===== config.mk =====
export PLATFORM = ihp-sg13g2
export DESIGN_NAME = general_register_file
export DESIGN_NICKNAME = d
export VERILOG_FILES = /design/src/rtl/general_register_file.sv
export SDC_FILE = /design/constraint.sdc
export NUM_CORES = 1
export LEC_CHECK = 0
export BUFFER_PORTS_ARGS = -buffer_cell sg13g2_buf_2
export CAP_MARGIN = 15
export CELL_PAD_IN_SITES_DETAIL_PLACEMENT = 1
export CELL_PAD_IN_SITES_GLOBAL_PLACEMENT = 1
export CORE_ASPECT_RATIO = 0.5
export CORE_UTILIZATION = 52
export CTS_BUF_LIST = sg13g2_buf_8
export DETAILED_ROUTE_END_ITERATION = 6
export PLACE_DENSITY = 0.88
export SYNTH_ARGS = -nofsm -noshare
export SYNTH_HDL_FRONTEND = slang
export SYNTH_SLANG_ARGS = --single-unit

===== constraint.sdc =====
create_clock -name clock -period 1.4 [get_ports clock]
set_input_delay 0.07 -clock clock [delete_from_list [all_inputs] [get_ports clock]]
set_output_delay 0.07 -clock clock [all_outputs]
set_load 0.1 [all_outputs]

===== src/rtl/general_register_file.sv =====
// general_register_file
// Eight 32-bit i386 general registers (EAX..EDI) with two registered read
// ports and one write port. Register codes and operand sizes come from the
// general register decoder; byte codes 4..7 select AH/CH/DH/BH.
// Optional feature macro: GENERAL_REGISTER_BYPASS_EN. When defined, a read
// coinciding with a write to the same register returns the post-merge value.
// Otherwise it returns the pre-write value.
module general_register_file #(
    parameter logic [31:0] RESET_EDX = 32'h0000_0308
) (
    input  logic        clock,
    input  logic        reset,
    input  logic        rd0_req,
    input  logic [2:0]  rd0_code,
    input  logic [1:0]  rd0_size,
    output logic        rd0_valid,
    output logic [31:0] rd0_data,
    input  logic        rd1_req,
    input  logic [2:0]  rd1_code,
    input  logic [1:0]  rd1_size,
    output logic        rd1_valid,
    output logic [31:0] rd1_data,
    input  logic        wr_en,
    input  logic [2:0]  wr_code,
    input  logic [1:0]  wr_size,
    input  logic [31:0] wr_data
);

    // Operand size encoding; 2'b11 falls through to the dword case.
    localparam logic [1:0] SZ_BYTE = 2'b00;
    localparam logic [1:0] SZ_WORD = 2'b01;

    // Physical register selected by a code: byte codes 4..7 alias regs 0..3.
    function automatic logic [2:0] reg_index(input logic [2:0] code,
                                             input logic [1:0] size);
        return (size == SZ_BYTE) ? {1'b0, code[1:0]} : code;
    endfunction

    // Replace only the addressed slice of old_val with the low bits of data.
    function automatic logic [31:0] merge_slice(input logic [31:0] old_val,
                                                input logic [2:0]  code,
                                                input logic [1:0]  size,
                                                input logic [31:0] data);
        logic [31:0] result;
        case (size)
            SZ_BYTE: result = code[2] ? {old_val[31:16], data[7:0], old_val[7:0]}
                                      : {old_val[31:8], data[7:0]};
            SZ_WORD: result = {old_val[31:16], data[15:0]};
            default: result = data;
        endcase
        return result;
    endfunction

    // Extract the addressed slice right-aligned and zero-extended.
    function automatic logic [31:0] extract_slice(input logic [31:0] val,
                                                  input logic [2:0]  code,
                                                  input logic [1:0]  size);
        logic [31:0] result;
        case (size)
            SZ_BYTE: result = code[2] ? {24'h0, val[15:8]} : {24'h0, val[7:0]};
            SZ_WORD: result = {16'h0, val[15:0]};
            default: result = val;
        endcase
        return result;
    endfunction

    logic [31:0] regs [8];

    logic [2:0]  wr_idx;
    logic [31:0] wr_merged;
    logic [2:0]  rd0_idx;
    logic [2:0]  rd1_idx;
    logic [31:0] rd0_src;
    logic [31:0] rd1_src;

    // Address decode, write merge and read source selection.
    always_comb begin
        wr_idx    = reg_index(wr_code, wr_size);
        wr_merged = merge_slice(regs[wr_idx], wr_code, wr_size, wr_data);
        rd0_idx   = reg_index(rd0_code, rd0_size);
        rd1_idx   = reg_index(rd1_code, rd1_size);
`ifdef GENERAL_REGISTER_BYPASS_EN
        rd0_src   = (wr_en && (wr_idx == rd0_idx)) ? wr_merged : regs[rd0_idx];
        rd1_src   = (wr_en && (wr_idx == rd1_idx)) ? wr_merged : regs[rd1_idx];
`else
        rd0_src   = regs[rd0_idx];
        rd1_src   = regs[rd1_idx];
`endif
    end

    // Register array: reset values, then one merged slice write per cycle.
    always_ff @(posedge clock) begin
        if (reset) begin
            // NOTE: the array is reset on purpose because software reads the
            // architectural reset values (EDX holds the component ID), so it
            // cannot map to a plain RAM macro; the later EDX assignment wins.
            regs       <= '{default: 32'h0};
            regs[3'd2] <= RESET_EDX;
        end else if (wr_en) begin
            // NOTE: non-blocking so the read ports above still see the
            // pre-edge array value within the same cycle.
            regs[wr_idx] <= wr_merged;
        end
    end

    // Read port output registers; data holds when no request is made.
    always_ff @(posedge clock) begin
        if (reset) begin
            rd0_valid <= 1'b0;
            rd0_data  <= 32'h0;
            rd1_valid <= 1'b0;
            rd1_data  <= 32'h0;
        end else begin
            rd0_valid <= rd0_req;
            rd1_valid <= rd1_req;
            if (rd0_req) rd0_data <= extract_slice(rd0_src, rd0_code, rd0_size);
            if (rd1_req) rd1_data <= extract_slice(rd1_src, rd1_code, rd1_size);
        end
    end

endmodule


# After elaboration in Yosys (flattened, before gate mapping)

Cells that the tools add are included.

Register bits: 322
Word-level logic and storage cells: 47

Order comparisons: 4
Equal/unequal tests: 3
Mux-type cells: 21
Bitwise gates (word level): 3
Reduce and logical (&&, ||, !) cells: 4

Operators with widths:

| cell               | count |
|---|---|
| $bmux 32 s3        | 3 |
| $bwmux 256         | 1 |
| $mux 32            | 7 |
| $pmux 32 s2        | 3 |
| $demux 32 s3       | 1 |
| $mux 16            | 1 |
| $mux 8             | 2 |
| $ge 4x4->1 const B | 3 |
| $not 3->4          | 3 |
| $mux 3             | 3 |
| $eq 2x1->1 const B | 3 |
| $logic_not 2->1    | 3 |
| $lt 4x1->1 const B | 1 |
| $logic_and 1x1->1  | 1 |

# Depth between registers and ports, before layout

Gate-level depths: netlist of the first run.

Word-level depth: 9
Depth in mapped cells: 11

# Least setup slack after synthesis of the first run

Ideal clock, no wire load.

Path type: in2reg
From: input wr_size[1]
To: register regs[118] (netlist name)
Setup time: 122 ps
Arrival time: 1,110 ps
Path slack: 168 ps
Cell stages on the path: 10
Buffers on the path: 5
Cells stage by stage: buf_16 o21ai_1 buf_8 buf_16 mux4_1 o21ai_1 buf_4 or2_1 buf_4 o21ai_1

Longest elaborated chain between the ends: 8
Elaborated cells between the ends (all ways): 14
Those cells by class: 2 x order compare; 1 x eq/ne; 8 x mux; 1 x bitwise; 2 x reduce/logical

RTL lines:

| element                                                                   | line    | source |
|---|---|---|
| start: declaration                                                        | 25      | `input logic [1:0] wr_size,` |
| $logic_not 2->1                                                           | 36, 45  |  |
| $mux 3                                                                    | 36      | `return (size == SZ_BYTE) ? {1'b0, code[1:0]} : code;` |
| $not 3->4 (implied by the code)                                           | 79, 102 |  |
| $ge 4x4->1 (implied by the code), or another cell as far along            | 102     | `regs[wr_idx] <= wr_merged;` |
| $logic_and 1x1->1 (implied by the code) / $mux 32 (equally long branches) | 102, 79 |  |
| $mux 32 (on tied branches)                                                | 102, 79 |  |
| $demux 32 s3 / $pmux 32 s2 (equally long branches)                        | 102, 45 |  |
| $bwmux 256 *                                                              | 102     |  |
| end signal: indexed assignment                                            | 102     |  |
| end: declaration                                                          | 67      | `logic [31:0] regs [8];` |

Mark *: on every way between the ends. The rest lies on a longest branch, timed or not. The select of a mux whose other input is x is not followed.
A chain may end at the register's enable or synchronous reset.

==> key figures, run 1 <==
Run status
  • Status: finished clean

Power
  • NetSw: 3.933 mW
  • Int Pwr: 16.83 mW
  • Pwr/cell area: 506.7 nW/um^2
  • Clk pwr share: 26.7%
  • Register share of total power: 61.9%
  • Peak VDD IR: 13.58 mV
  • Gate power share: 11.5%
  • Static leakage: 1572 nW
  • Sw frac: 18.94%

Clock tree
  • CTS buffer count: 50
  • H-Tree Depth: 3
  • Worst-Skew Late Latency: 0.32 ns
  • CTS tree: built
  • Root Buffer Master: buf_8
  • CTS sink count: 322
  • Clk buf depth: 3
  • Clock transition at path regs: 0.03 ns
  • Resized cells post-CTS: 0

STA
  • Final min period: 1.347 ns
  • Slew HR: 82.27%
  • Least-Margin Pin Slew: 0.4446 ns
  • Final worst slack: 0.05256 ns
  • Final setup viols: 0
  • RSZ-0062 raised after global routing: false
  • Fmax: 742.1 MHz
  • Final Hold Vio Count: 0
  • Pins Over Slew Limit: 0
  • Max-fanout violation count: 0
  • Final Skew: 0.01219 ns
  • Tcrit/Tclk final: 96.25%

Run
  • Max-cap viol count: 0

GRT
  • First-pass GRT wire length: 139600 um
  • Grt ovf: 0
  • Largest net degree at the start of global routing: 9
  • Initial antenna violation count: 0
  • Vias in the first global route: 17110
  • Total Routing Usage GR: 13.52%

Worst setup path
  • Crit path from: rd0_req
  • Arrival @ worst endpoint: 1.54 ns
  • Worst-path maximum fanout: 7
  • WS Path Type: in -> reg
  • Reg2reg end: regs[93]
  • Worst setup EP type: register
  • R2R Setup Slk: 0.17 ns
  • Setup crit start kind: primary input
  • FF-to-FF path depth: 5
  • R2R Path Start: regs[93]
  • Worst endpoint required time: 1.59 ns
  • Setup crit end: rd0_data[31]

Route
  • DR vias/cell: 7.001
  • 1st-iter DRT viols: 1288
  • DRC errors left: 0
  • Total number of vias: 17270
  • Total Routed Length: 93730 um
  • Final ANT Viol Nets: 0
  • First drt pass iteration count: 5
  • WL/cell: 38.01 um

Layout
  • Share of layout cells above drive strength 1: 13.02%
  • Final #Nets: 2512
  • Diode count: 0
  • Area grow syn2layout: 15.79%
  • Commonest non-fill, non-tap cells in the layout: 322 x dfrbpq_1, 322 x tiehi, 228 x nand2_1
  • Cell Count, Final, Fillers Out: 2466

Place
  • IO Port Bufs: 117
  • Dpl ws: -0.1024 ns
  • DP HPWL: 69430 um
  • Post-placement cell count: 2396
  • RePlAce Congestion: 0.4841

Floorplan
  • N_taps: 0
  • Die Wd: 403.9 um
  • Core area: 66800 sq um
  • Initial Utilization: 52.97%
  • Total Die Area: 88630 sq um
  • Chip Height: 219.4 um
  • Boundary pin count: 118
  • Num rows: 48

Worst hold path
  • Hold path cells: 4
  • Hold WC Path Type: in -> reg

Yosys
  • Warnings from Yosys: 1
  • Flops & latches, synth: 322
  • Cell count after synthesis: 1885
  • Sequential fraction of the synthesis area: 44.59%
  • Distinct cells, synth: 29
  • Mean post-synth cell area: 18.77 sq um
  • Syn Std Cell Area: 35380 sq um
-- worst max-delay path, stage by stage --
cell and delay [ns]:
dlygate4sd3_1 0.36, buf_2 0.10, nor2b_1 0.20, nand2_1 0.10, nor2_1 0.19, buf_1 0.29
a22oi_1 0.17, nand2_1 0.07
-- kinds of logic after synthesis --
| family | Yosys count | share of synthesized area [%] |
|---|---|---|
| AOI/OAI and AO/OA | 369 | 9.769 |
| buffers and inverters | 276 | 8.201 |
| DFF | 322 | 44.59 |
| muxes | 198 | 19.35 |
| other | 1 | 0.02051 |
| and+or+nand+nor | 719 | 18.07 |
-- timing repair --
action                                 CTS  global route
endpoints found under the hold margin   34             1
setup buffers                            0             0
hold buffers                            11             1
-- metal layers --
layer	wire, um	GRT usage (%)	vias to the layer above
Metal4	7202	0.9973	22
Metal5	261	0.01142	-
Metal1	-	-	8008
Metal2	48960	36.00	8297
Metal3	37310	19.05	938
-- registers in the layout, indices dropped and copies added, names as in the netlist --
name,cells
regs,256
rd0_data,32
rd1_data,32
rd0_valid,1
rd1_valid,1
-- cells in the mapped netlist --
cell type | count | share of area [%]
buf_1 | 100 | 2.1
nand4_1 | 24 | 0.74
a22oi_1 | 58 | 1.8
a221oi_1 | 1 | 0.041
a21oi_1 | 109 | 2.8
inv_1 | 22 | 0.34
nand3_1 | 33 | 0.85
buf_4 | 54 | 2.2
nand2_1 | 228 | 4.7
nor2_2 | 4 | 0.12
nand3b_1 | 132 | 4.7
buf_16 | 6 | 0.77
nor2b_1 | 16 | 0.41
buf_8 | 10 | 0.67
or3_1 | 3 | 0.11
or2_1 | 19 | 0.49
inv_4 | 1 | 0.031
nand2b_1 | 21 | 0.54
nor2b_2 | 2 | 0.072
buf_2 | 83 | 2.1
dfrbpq_1 | 322 | 45
and2_1 | 17 | 0.44
mux4_1 | 163 | 18
nor3_1 | 69 | 1.8
o21ai_1 | 201 | 5.2
mux2_1 | 35 | 1.8
nor2_1 | 149 | 3.1
tiehi | 1 | 0.021
and3_1 | 2 | 0.072
-- metrics by stage --
stage | hold WS, ns | instance area [sq um] | TNS, ns | power, mW | util (%)
after floorplan | 0.2460 | 37710 | 0 | 14.67 | -
after global placement | 0.2687 | 39400 | -0.2103 | 15.18 | 58.99
after detailed placement | 0.2751 | 39410 | -1.531 | 15.24 | 59.00
after CTS | 0.004624 | 40950 | 0 | 20.68 | 61.30
after global routing | 0.1308 | 40970 | 0 | 21.23 | 61.33
final | 0.1546 | 40970 | 0 | 20.76 | 61.33
-- worst min path at each step --
stage	endpoint	startpoint	slack, ns
6_report	regs[144]	wr_en	0.15
4_1_cts	rd1_valid	rd1_req	0.005
3_5_place_dp	rd0_data[22]	rd0_data[22]	0.28
5_1_grt	regs[144]	wr_en	0.13
3_3_place_gp	rd1_data[22]	rd1_data[22]	0.27
2_1_floorplan	rd0_valid	reset	0.25
-- power by group through the flow --
stage / combinational (mW) / clock (mW) / sequential [mW]
after global routing: 2.51 / 5.87 / 12.9
final: 2.38 / 5.53 / 12.8
after CTS: 2.32 / 5.52 / 12.8
after global placement: 2.22 / 0 / 13.0
after detailed placement: 2.28 / 0 / 13.0
after floorplan: 1.61 / 0 / 13.1
-- final cells by class --
cell class              instances  area (sq um)
fillers                      4232         25830
multi-input cells            1286         16700
flip-flops and latches        322         15770
repair buffers                455          4665
tie cells                     322          2337
clock buffers                  57          1344
inverters                      23         130.6
clock inverters                 1         18.14
Note: power is estimated with default switching activity, not from simulation.
==> inputs of run 2 (changes only) <==
--- a/config.mk
+++ b/config.mk
@@ -9,7 +9,7 @@
 export CAP_MARGIN = 15
 export CELL_PAD_IN_SITES_DETAIL_PLACEMENT = 1
 export CELL_PAD_IN_SITES_GLOBAL_PLACEMENT = 1
-export CORE_ASPECT_RATIO = 0.5
+export CORE_ASPECT_RATIO = 1.25
 export CORE_UTILIZATION = 52
 export CTS_BUF_LIST = sg13g2_buf_8
 export DETAILED_ROUTE_END_ITERATION = 6
==> key figures, run 2 (synthesis results as in run 1) <==
GRT
  • Largest net degree at the start of global routing: 9 (unchanged)
  • Initial antenna violation count: 0 (unchanged)
  • Grt ovf: 0 (unchanged)
  • First-pass GRT wire length: 134200 um (was 139600 um)
  • Total Routing Usage GR: 13.22% (was 13.52%)
  • Vias in the first global route: 17050 (was 17110)

Place
  • Placed Area: 39350 sq um (was 39410 sq um)
  • RePlAce Congestion: 0.4997 (was 0.4841)
  • Post-placement cell count: 2393 (was 2396)
  • DP HPWL: 69490 um (was 69430 um)
  • IO Port Bufs: 117 (unchanged)
  • Dpl ws: -0.05929 ns (was -0.1024 ns)

Layout
  • Commonest non-fill, non-tap cells in the layout: 322 x dfrbpq_1, 322 x tiehi, 228 x nand2_1 (unchanged)
  • Largest regs: regs x256, rd0_data x32, rd1_data x32 (unchanged)
  • Register area: 15770 sq um (unchanged)
  • Diode count: 0 (unchanged)
  • Top reg by flops: regs (unchanged)
  • Share of layout cells above drive strength 1: 13.04% (was 13.02%)
  • Final instance area: 40890 sq um (was 40970 sq um)
  • Area grow syn2layout: 15.57% (was 15.79%)
  • Final #Nets: 2507 (was 2512)
  • Largest register FFs: 256 (unchanged)
  • Multi-input gate area: 16710 sq um (was 16700 sq um)
  • Cell Count, Final, Fillers Out: 2461 (was 2466)
  • Final design utilization: 61.14% (was 61.33%)
  • Fillers: 4216 (was 4232)

Route
  • First drt pass iteration count: 5 (unchanged)
  • Total number of vias: 17080 (was 17270)
  • DR vias/cell: 6.942 (was 7.001)
  • Max layer used: Metal5 (unchanged)
  • Routed wl Metal4: 6940 um (was 7202 um)
  • WL/cell: 36.55 um (was 38.01 um)
  • Metal3 wire length: 33380 um (was 37310 um)
  • Total Routed Length: 89950 um (was 93730 um)
  • Final ANT Viol Nets: 0 (unchanged)
  • DRC errors left: 0 (unchanged)
  • 1st-iter DRT viols: 1497 (was 1288)
  • Metal2 wire length: 49550 um (was 48960 um)

STA
  • Least-Margin Pin Slew: 0.3997 ns (was 0.4446 ns)
  • Pins Over Slew Limit: 0 (unchanged)
  • Final Skew: 0.01323 ns (was 0.01219 ns)
  • Final Hold Vio Count: 0 (unchanged)
  • Max-fanout violation count: 0 (unchanged)
  • Fmax: 733.3 MHz (was 742.1 MHz)
  • Final worst slack: 0.03623 ns (was 0.05256 ns)
  • Final setup viols: 0 (unchanged)
  • Tcrit/Tclk final: 97.41% (was 96.25%)
  • Slew HR: 84.06% (was 82.27%)
  • Final min period: 1.364 ns (was 1.347 ns)

Worst setup path
  • CP max-delay cell: dlygate4sd3_1 (unchanged)
  • WS Path Type: in -> reg (unchanged)
  • Slowest cell delay on critical path: 0.36 ns (about the same)
  • Critical path's most frequent cell: buf_2 (was nand2_1)
  • Worst setup EP type: register (unchanged)
  • Arrival @ worst endpoint: 1.53 ns (was 1.54 ns)
  • Setup crit start kind: primary input (unchanged)
  • Worst endpoint required time: 1.56 ns (was 1.59 ns)
  • CP Cell Sequence: dlygate4sd3_1, buf_2, buf_1, buf_2, buf_8, buf_2, a21oi_1, o21ai_1, or2_1, o21ai_1 (was dlygate4sd3_1, buf_2, nor2b_1, nand2_1, nor2_1, buf_1, a22oi_1, nand2_1)
  • Worst-path maximum fanout: 8 (was 7)

Run status
  • Status: finished clean (unchanged)

Power
  • Overall Power: 20.72 mW (was 20.76 mW)
  • Pwr/cell area: 506.6 nW/um^2 (was 506.7 nW/um^2)
  • Peak VDD IR: 12.52 mV (was 13.58 mV)
  • Static leakage: 1593 nW (was 1572 nW)

Floorplan
  • Boundary pin count: 118 (unchanged)
  • Total Die Area: 87640 sq um (was 88630 sq um)
  • Core area: 66880 sq um (was 66800 sq um)
  • N_taps: 0 (unchanged)
  • Initial Utilization: 52.90% (was 52.97%)
  • Die Wd: 268.3 um (was 403.9 um)
  • Num rows: 76 (was 48)
  • Chip Height: 326.6 um (was 219.4 um)

Clock tree
  • Post-CTS Setup Inserts: 0 (unchanged)
  • H-Tree Depth: 3 (unchanged)
  • CTS sink count: 322 (unchanged)
  • Worst-Skew Late Latency: 0.32 ns (about the same)
  • CTS tree: built (unchanged)
  • CTS buffer count: 50 (unchanged)
  • Clock transition at path regs: 0.03 ns (about the same)
  • Root Buffer Master: buf_8 (unchanged)
  • Clk buf depth: 3 (unchanged)

Run
  • Max-cap viol count: 0 (unchanged)

Worst hold path
  • Hold WC Path Type: in -> reg (unchanged)
[run 2: final timing paths]
check	from	to	slack (ns)	depth (start not counted)
setup reg to reg	regs[86]	regs[182]	0.27	5
setup / recovery	reset	regs[117]	0.04	10
hold / removal	rd0_req	rd0_valid	0.07	3
hold reg to reg	rd1_data[21]	rd1_data[21]	0.28	2
[run 2: report_power, final]
group	switching, mW	internal (mW)
combinational	1.25	1.12
clock	2.50	3.01
sequential	0.134	12.7
total	3.88	16.8
[run 2: repair_timing]
action                                  in CTS  in global routing
endpoints found under the hold margin       33                  1
endpoints found under the setup margin       0                 16
hold buffers                                 9                  1
gates resized for setup                      0                  5
[run 2: critical path, delay by kind of cell]
kind	cells	cell delay [ns]
AOI/OAI and AO/OA	3	0.35
buffers and inverters	6	0.92
and+or+nand+nor	1	0.18
[run 2: per-stage QoR]
stage / hold slack [ns] / TNS [ns]
final: 0.06796 / 0
after detailed placement: 0.2733 / -0.6553
after global placement: 0.2686 / -0.2244
after CTS: 0.01263 / 0
after floorplan: 0.2460 / 0
after global routing: 0.01957 / -0.04257
[run 2: layer usage]
| layer | up-vias | GRT usage [%] |
|---|---|---|
| Metal1 | 8011 | - |
| Metal2 | 8260 | 36.50 |
| Metal3 | 797 | 17.16 |
| Metal4 | 16 | 1.449 |
| Metal5 | - | 0 |
[run 2: area by class of cell]
cell class | instances | share of cell area (%)
multi-input combinational | 1286 | 40.86
clock buffer | 57 | 3.288
clock inverter | 1 | 0.04437
timing repair buffer | 450 | 11.19
tie | 322 | 5.715
sequential | 322 | 38.58
inverter | 23 | 0.3195
==> inputs of run 3 (changes only) <==
--- a/config.mk
+++ b/config.mk
@@ -14,6 +14,7 @@
 export CTS_BUF_LIST = sg13g2_buf_8
 export DETAILED_ROUTE_END_ITERATION = 6
 export PLACE_DENSITY = 0.88
+export SLEW_MARGIN = 30
 export SYNTH_ARGS = -nofsm -noshare
 export SYNTH_HDL_FRONTEND = slang
 export SYNTH_SLANG_ARGS = --single-unit
==> constraint.sdc (replaced) <==
create_clock -name clock -period 1.5 [get_ports clock]
set_input_delay 0.075 -clock clock [delete_from_list [all_inputs] [get_ports clock]]
set_output_delay 0.075 -clock clock [all_outputs]
set_load 0.1 [all_outputs]
==> key figures, run 3 (synthesis results as in run 1) <==
Power
  • Int Pwr: 15.68 mW (was 16.83 mW)
  • Register share of total power: 62.1% (was 62.0%)
  • Pwr/cell area: 476.3 nW/um^2 (was 506.6 nW/um^2)
  • Peak VDD IR: 10.47 mV (was 12.52 mV)
  • Clk pwr share: 26.7% (was 26.6%)
  • Sw frac: 18.74% (was 18.73%)
  • Static leakage: 1604 nW (was 1593 nW)
  • Gate power share: 11.2% (was 11.4%)
  • Overall Power: 19.29 mW (was 20.72 mW)
  • NetSw: 3.616 mW (was 3.881 mW)

Worst setup path
  • Critical path's most frequent cell: nand2_1 (was buf_2)
  • Arrival @ worst endpoint: 1.52 ns (was 1.53 ns)
  • Critical path's top delay family: buffers and inverters (unchanged)
  • Slowest cell delay on critical path: 0.39 ns (was 0.36 ns)
  • Worst setup EP type: register (unchanged)
  • Worst endpoint required time: 1.69 ns (was 1.56 ns)
  • CP Cell Sequence: buf_2, dlygate4sd3_1, nor2b_1, nand2_1, nor2_1, buf_8, buf_1, a22oi_1, nand2_1 (was dlygate4sd3_1, buf_2, buf_1, buf_2, buf_8, buf_2, a21oi_1, o21ai_1, or2_1, o21ai_1)
  • Buf+Inv Stages, Crit Path: 4 (was 6)
  • Setup crit start kind: primary input (unchanged)
  • CP max-delay cell: dlygate4sd3_1 (unchanged)
  • Worst-path maximum fanout: 6 (was 8)
  • WS Path Type: in -> reg (unchanged)

Layout
  • Final #Nets: 2487 (was 2507)
  • Share of layout cells above drive strength 1: 11.63% (was 13.04%)
  • Largest register FFs: 256 (unchanged)
  • Top reg by flops: regs (unchanged)
  • Area grow syn2layout: 14.49% (was 15.57%)
  • Diode count: 0 (unchanged)
  • Commonest non-fill, non-tap cells in the layout: 322 x dfrbpq_1, 322 x tiehi, 228 x nand2_1 (unchanged)
  • Largest regs: regs x256, rd0_data x32, rd1_data x32 (unchanged)
  • Fillers: 4309 (was 4216)

Clock tree
  • CTS tree: built (unchanged)
  • H-Tree Depth: 3 (unchanged)
  • Clock transition at path regs: 0.03 ns (about the same)
  • CTS sink count: 322 (unchanged)
  • Root Buffer Master: buf_8 (unchanged)
  • Clk buf depth: 3 (unchanged)
  • CTS buffer count: 50 (unchanged)
  • Worst-Skew Late Latency: 0.33 ns (was 0.32 ns)

GRT
  • First-pass GRT wire length: 134400 um (was 134200 um)
  • Initial antenna violation count: 0 (unchanged)
  • Grt Metal2 use: 36.82% (was 36.50%)
  • Routing usage on Metal3: 17.22% (was 17.16%)
  • Grt ovf: 0 (unchanged)
  • Largest net degree at the start of global routing: 9 (unchanged)
  • Vias in the first global route: 16930 (was 17050)
  • Total Routing Usage GR: 13.24% (was 13.22%)
  • Metal4 Track Usage GR: 1.156% (was 1.449%)
  • Busiest grt layer: Metal2 (unchanged)

Route
  • First drt pass iteration count: 5 (unchanged)
  • DR vias/cell: 6.925 (was 6.942)
  • Total number of vias: 16900 (was 17080)
  • Final ANT Viol Nets: 0 (unchanged)
  • DRC errors left: 0 (unchanged)
  • WL/cell: 36.59 um (was 36.55 um)
  • 1st-iter DRT viols: 1407 (was 1497)
  • Total Routed Length: 89310 um (was 89950 um)

Floorplan
  • Chip Height: 326.6 um (unchanged)
  • Total Die Area: 87640 sq um (unchanged)
  • N_taps: 0 (unchanged)
  • Num rows: 76 (unchanged)
  • Boundary pin count: 118 (unchanged)
  • Initial Utilization: 52.90% (unchanged)
  • Core area: 66880 sq um (unchanged)
  • Die Wd: 268.3 um (unchanged)

STA
  • Setup TNS: 0 ns (unchanged)
  • Final setup viols: 0 (unchanged)
  • Final Hold Vio Count: 0 (unchanged)
  • Final min period: 1.327 ns
  • RSZ-0062 raised after global routing: false
  • Least-Margin Pin Slew: 0.4328 ns (was 0.3997 ns)
  • Tcrit/Tclk final: 88.50%
  • Max-fanout violation count: 0 (unchanged)
  • Pins Over Slew Limit: 0 (unchanged)
  • Slew HR: 82.74% (was 84.06%)
  • Final Skew: 0.02344 ns (was 0.01323 ns)
  • Fmax: 753.3 MHz

Run
  • Max-cap viol count: 0 (unchanged)

Run status
  • Status: finished clean (unchanged)

Worst hold path
  • Hold WC Path Type: in -> reg (unchanged)

Place
  • DP HPWL: 69060 um (was 69490 um)
  • IO Port Bufs: 117 (unchanged)
  • RePlAce Congestion: 0.4934 (was 0.4997)
-- run 3: changes by cell type in the layout (fill, tap and decap cells not counted) --
cell	delta
nor2_2	-1
nor2b_1	+1
buf_4	-10
buf_1	+14
buf_8	-6
buf_16	-1
buf_2	-18
nor2_1	+1
nor2b_2	-1
dlygate4sd3_1	+1
-- run 3: repair_timing --
item | in CTS | in global routing
setup buffers | 0 | 0
hold buffers | 11 | 0
endpoints found under the hold margin | 33 | 0
resized for setup | 0 | 1
endpoints found under the setup margin | 0 | 2
-- run 3: path summary, 6_finish.rpt --
kind | from | slack [ns] | depth (start not counted) | to
hold reg to reg | rd0_data[24] | 0.28 | 2 | rd0_data[24]
hold / removal | reset | 0.05 | 3 | regs[69]
setup reg to reg | regs[88] | 0.30 | 5 | regs[88]
setup / recovery | reset | 0.17 | 9 | rd1_data[29]
-- run 3: power groups by stage --
stage / clock, mW / sequential [mW] / combinational [mW]
after floorplan: 0 / 12.2 / 1.50
after global placement: 0 / 12.1 / 2.04
after detailed placement: 0 / 12.1 / 2.09
after CTS: 5.13 / 12.0 / 2.12
after global routing: 5.46 / 12.0 / 2.29
final: 5.15 / 12.0 / 2.16
-- run 3: per-layer routing --
| metal | wire length (um) | vias to the layer above | share of wire (%) |
|---|---|---|---|
| Metal5 | 7 | - | 0.0078 |
| Metal4 | 6812 | 2 | 7.6 |
| Metal2 | 49230 | 8143 | 55 |
| Metal3 | 33250 | 791 | 37 |
| Metal1 | - | 7968 | - |
-- run 3: cell type report --
class,count,area (sq um),area share (%)
flip-flops and latches,322,15770,38.94
tie cells,322,2337,5.769
repair buffers,430,4200,10.37
clock buffers,57,1344,3.319
inverters,23,130.6,0.3225
clock inverters,1,18.14,0.04479
multi-input cells,1286,16700,41.23
-- run 3: through the flow --
| step | cell area, sq um | utilization, % | hold WS (ns) | setup WS [ns] | cells |
|---|---|---|---|---|---|
| after floorplan | 37710 | - | 0.2510 | 0.2630 | 2206 |
| after global placement | 38960 | 58.26 | 0.2685 | 0.08575 | 2372 |
| after detailed placement | 38960 | 58.26 | 0.2754 | 0.02377 | 2372 |
| after CTS | 40500 | 60.56 | 0.02438 | 0.07081 | 2441 |
| after global routing | 40510 | 60.57 | 0.001828 | 0.1670 | 2441 |
| final | 40510 | 60.57 | 0.05395 | 0.1725 | 2441 |
-- run 3: worst min-delay path, stage by stage --
cell and delay (ns):
buf_2 0.07, buf_1 0.14, a21oi_1 0.06
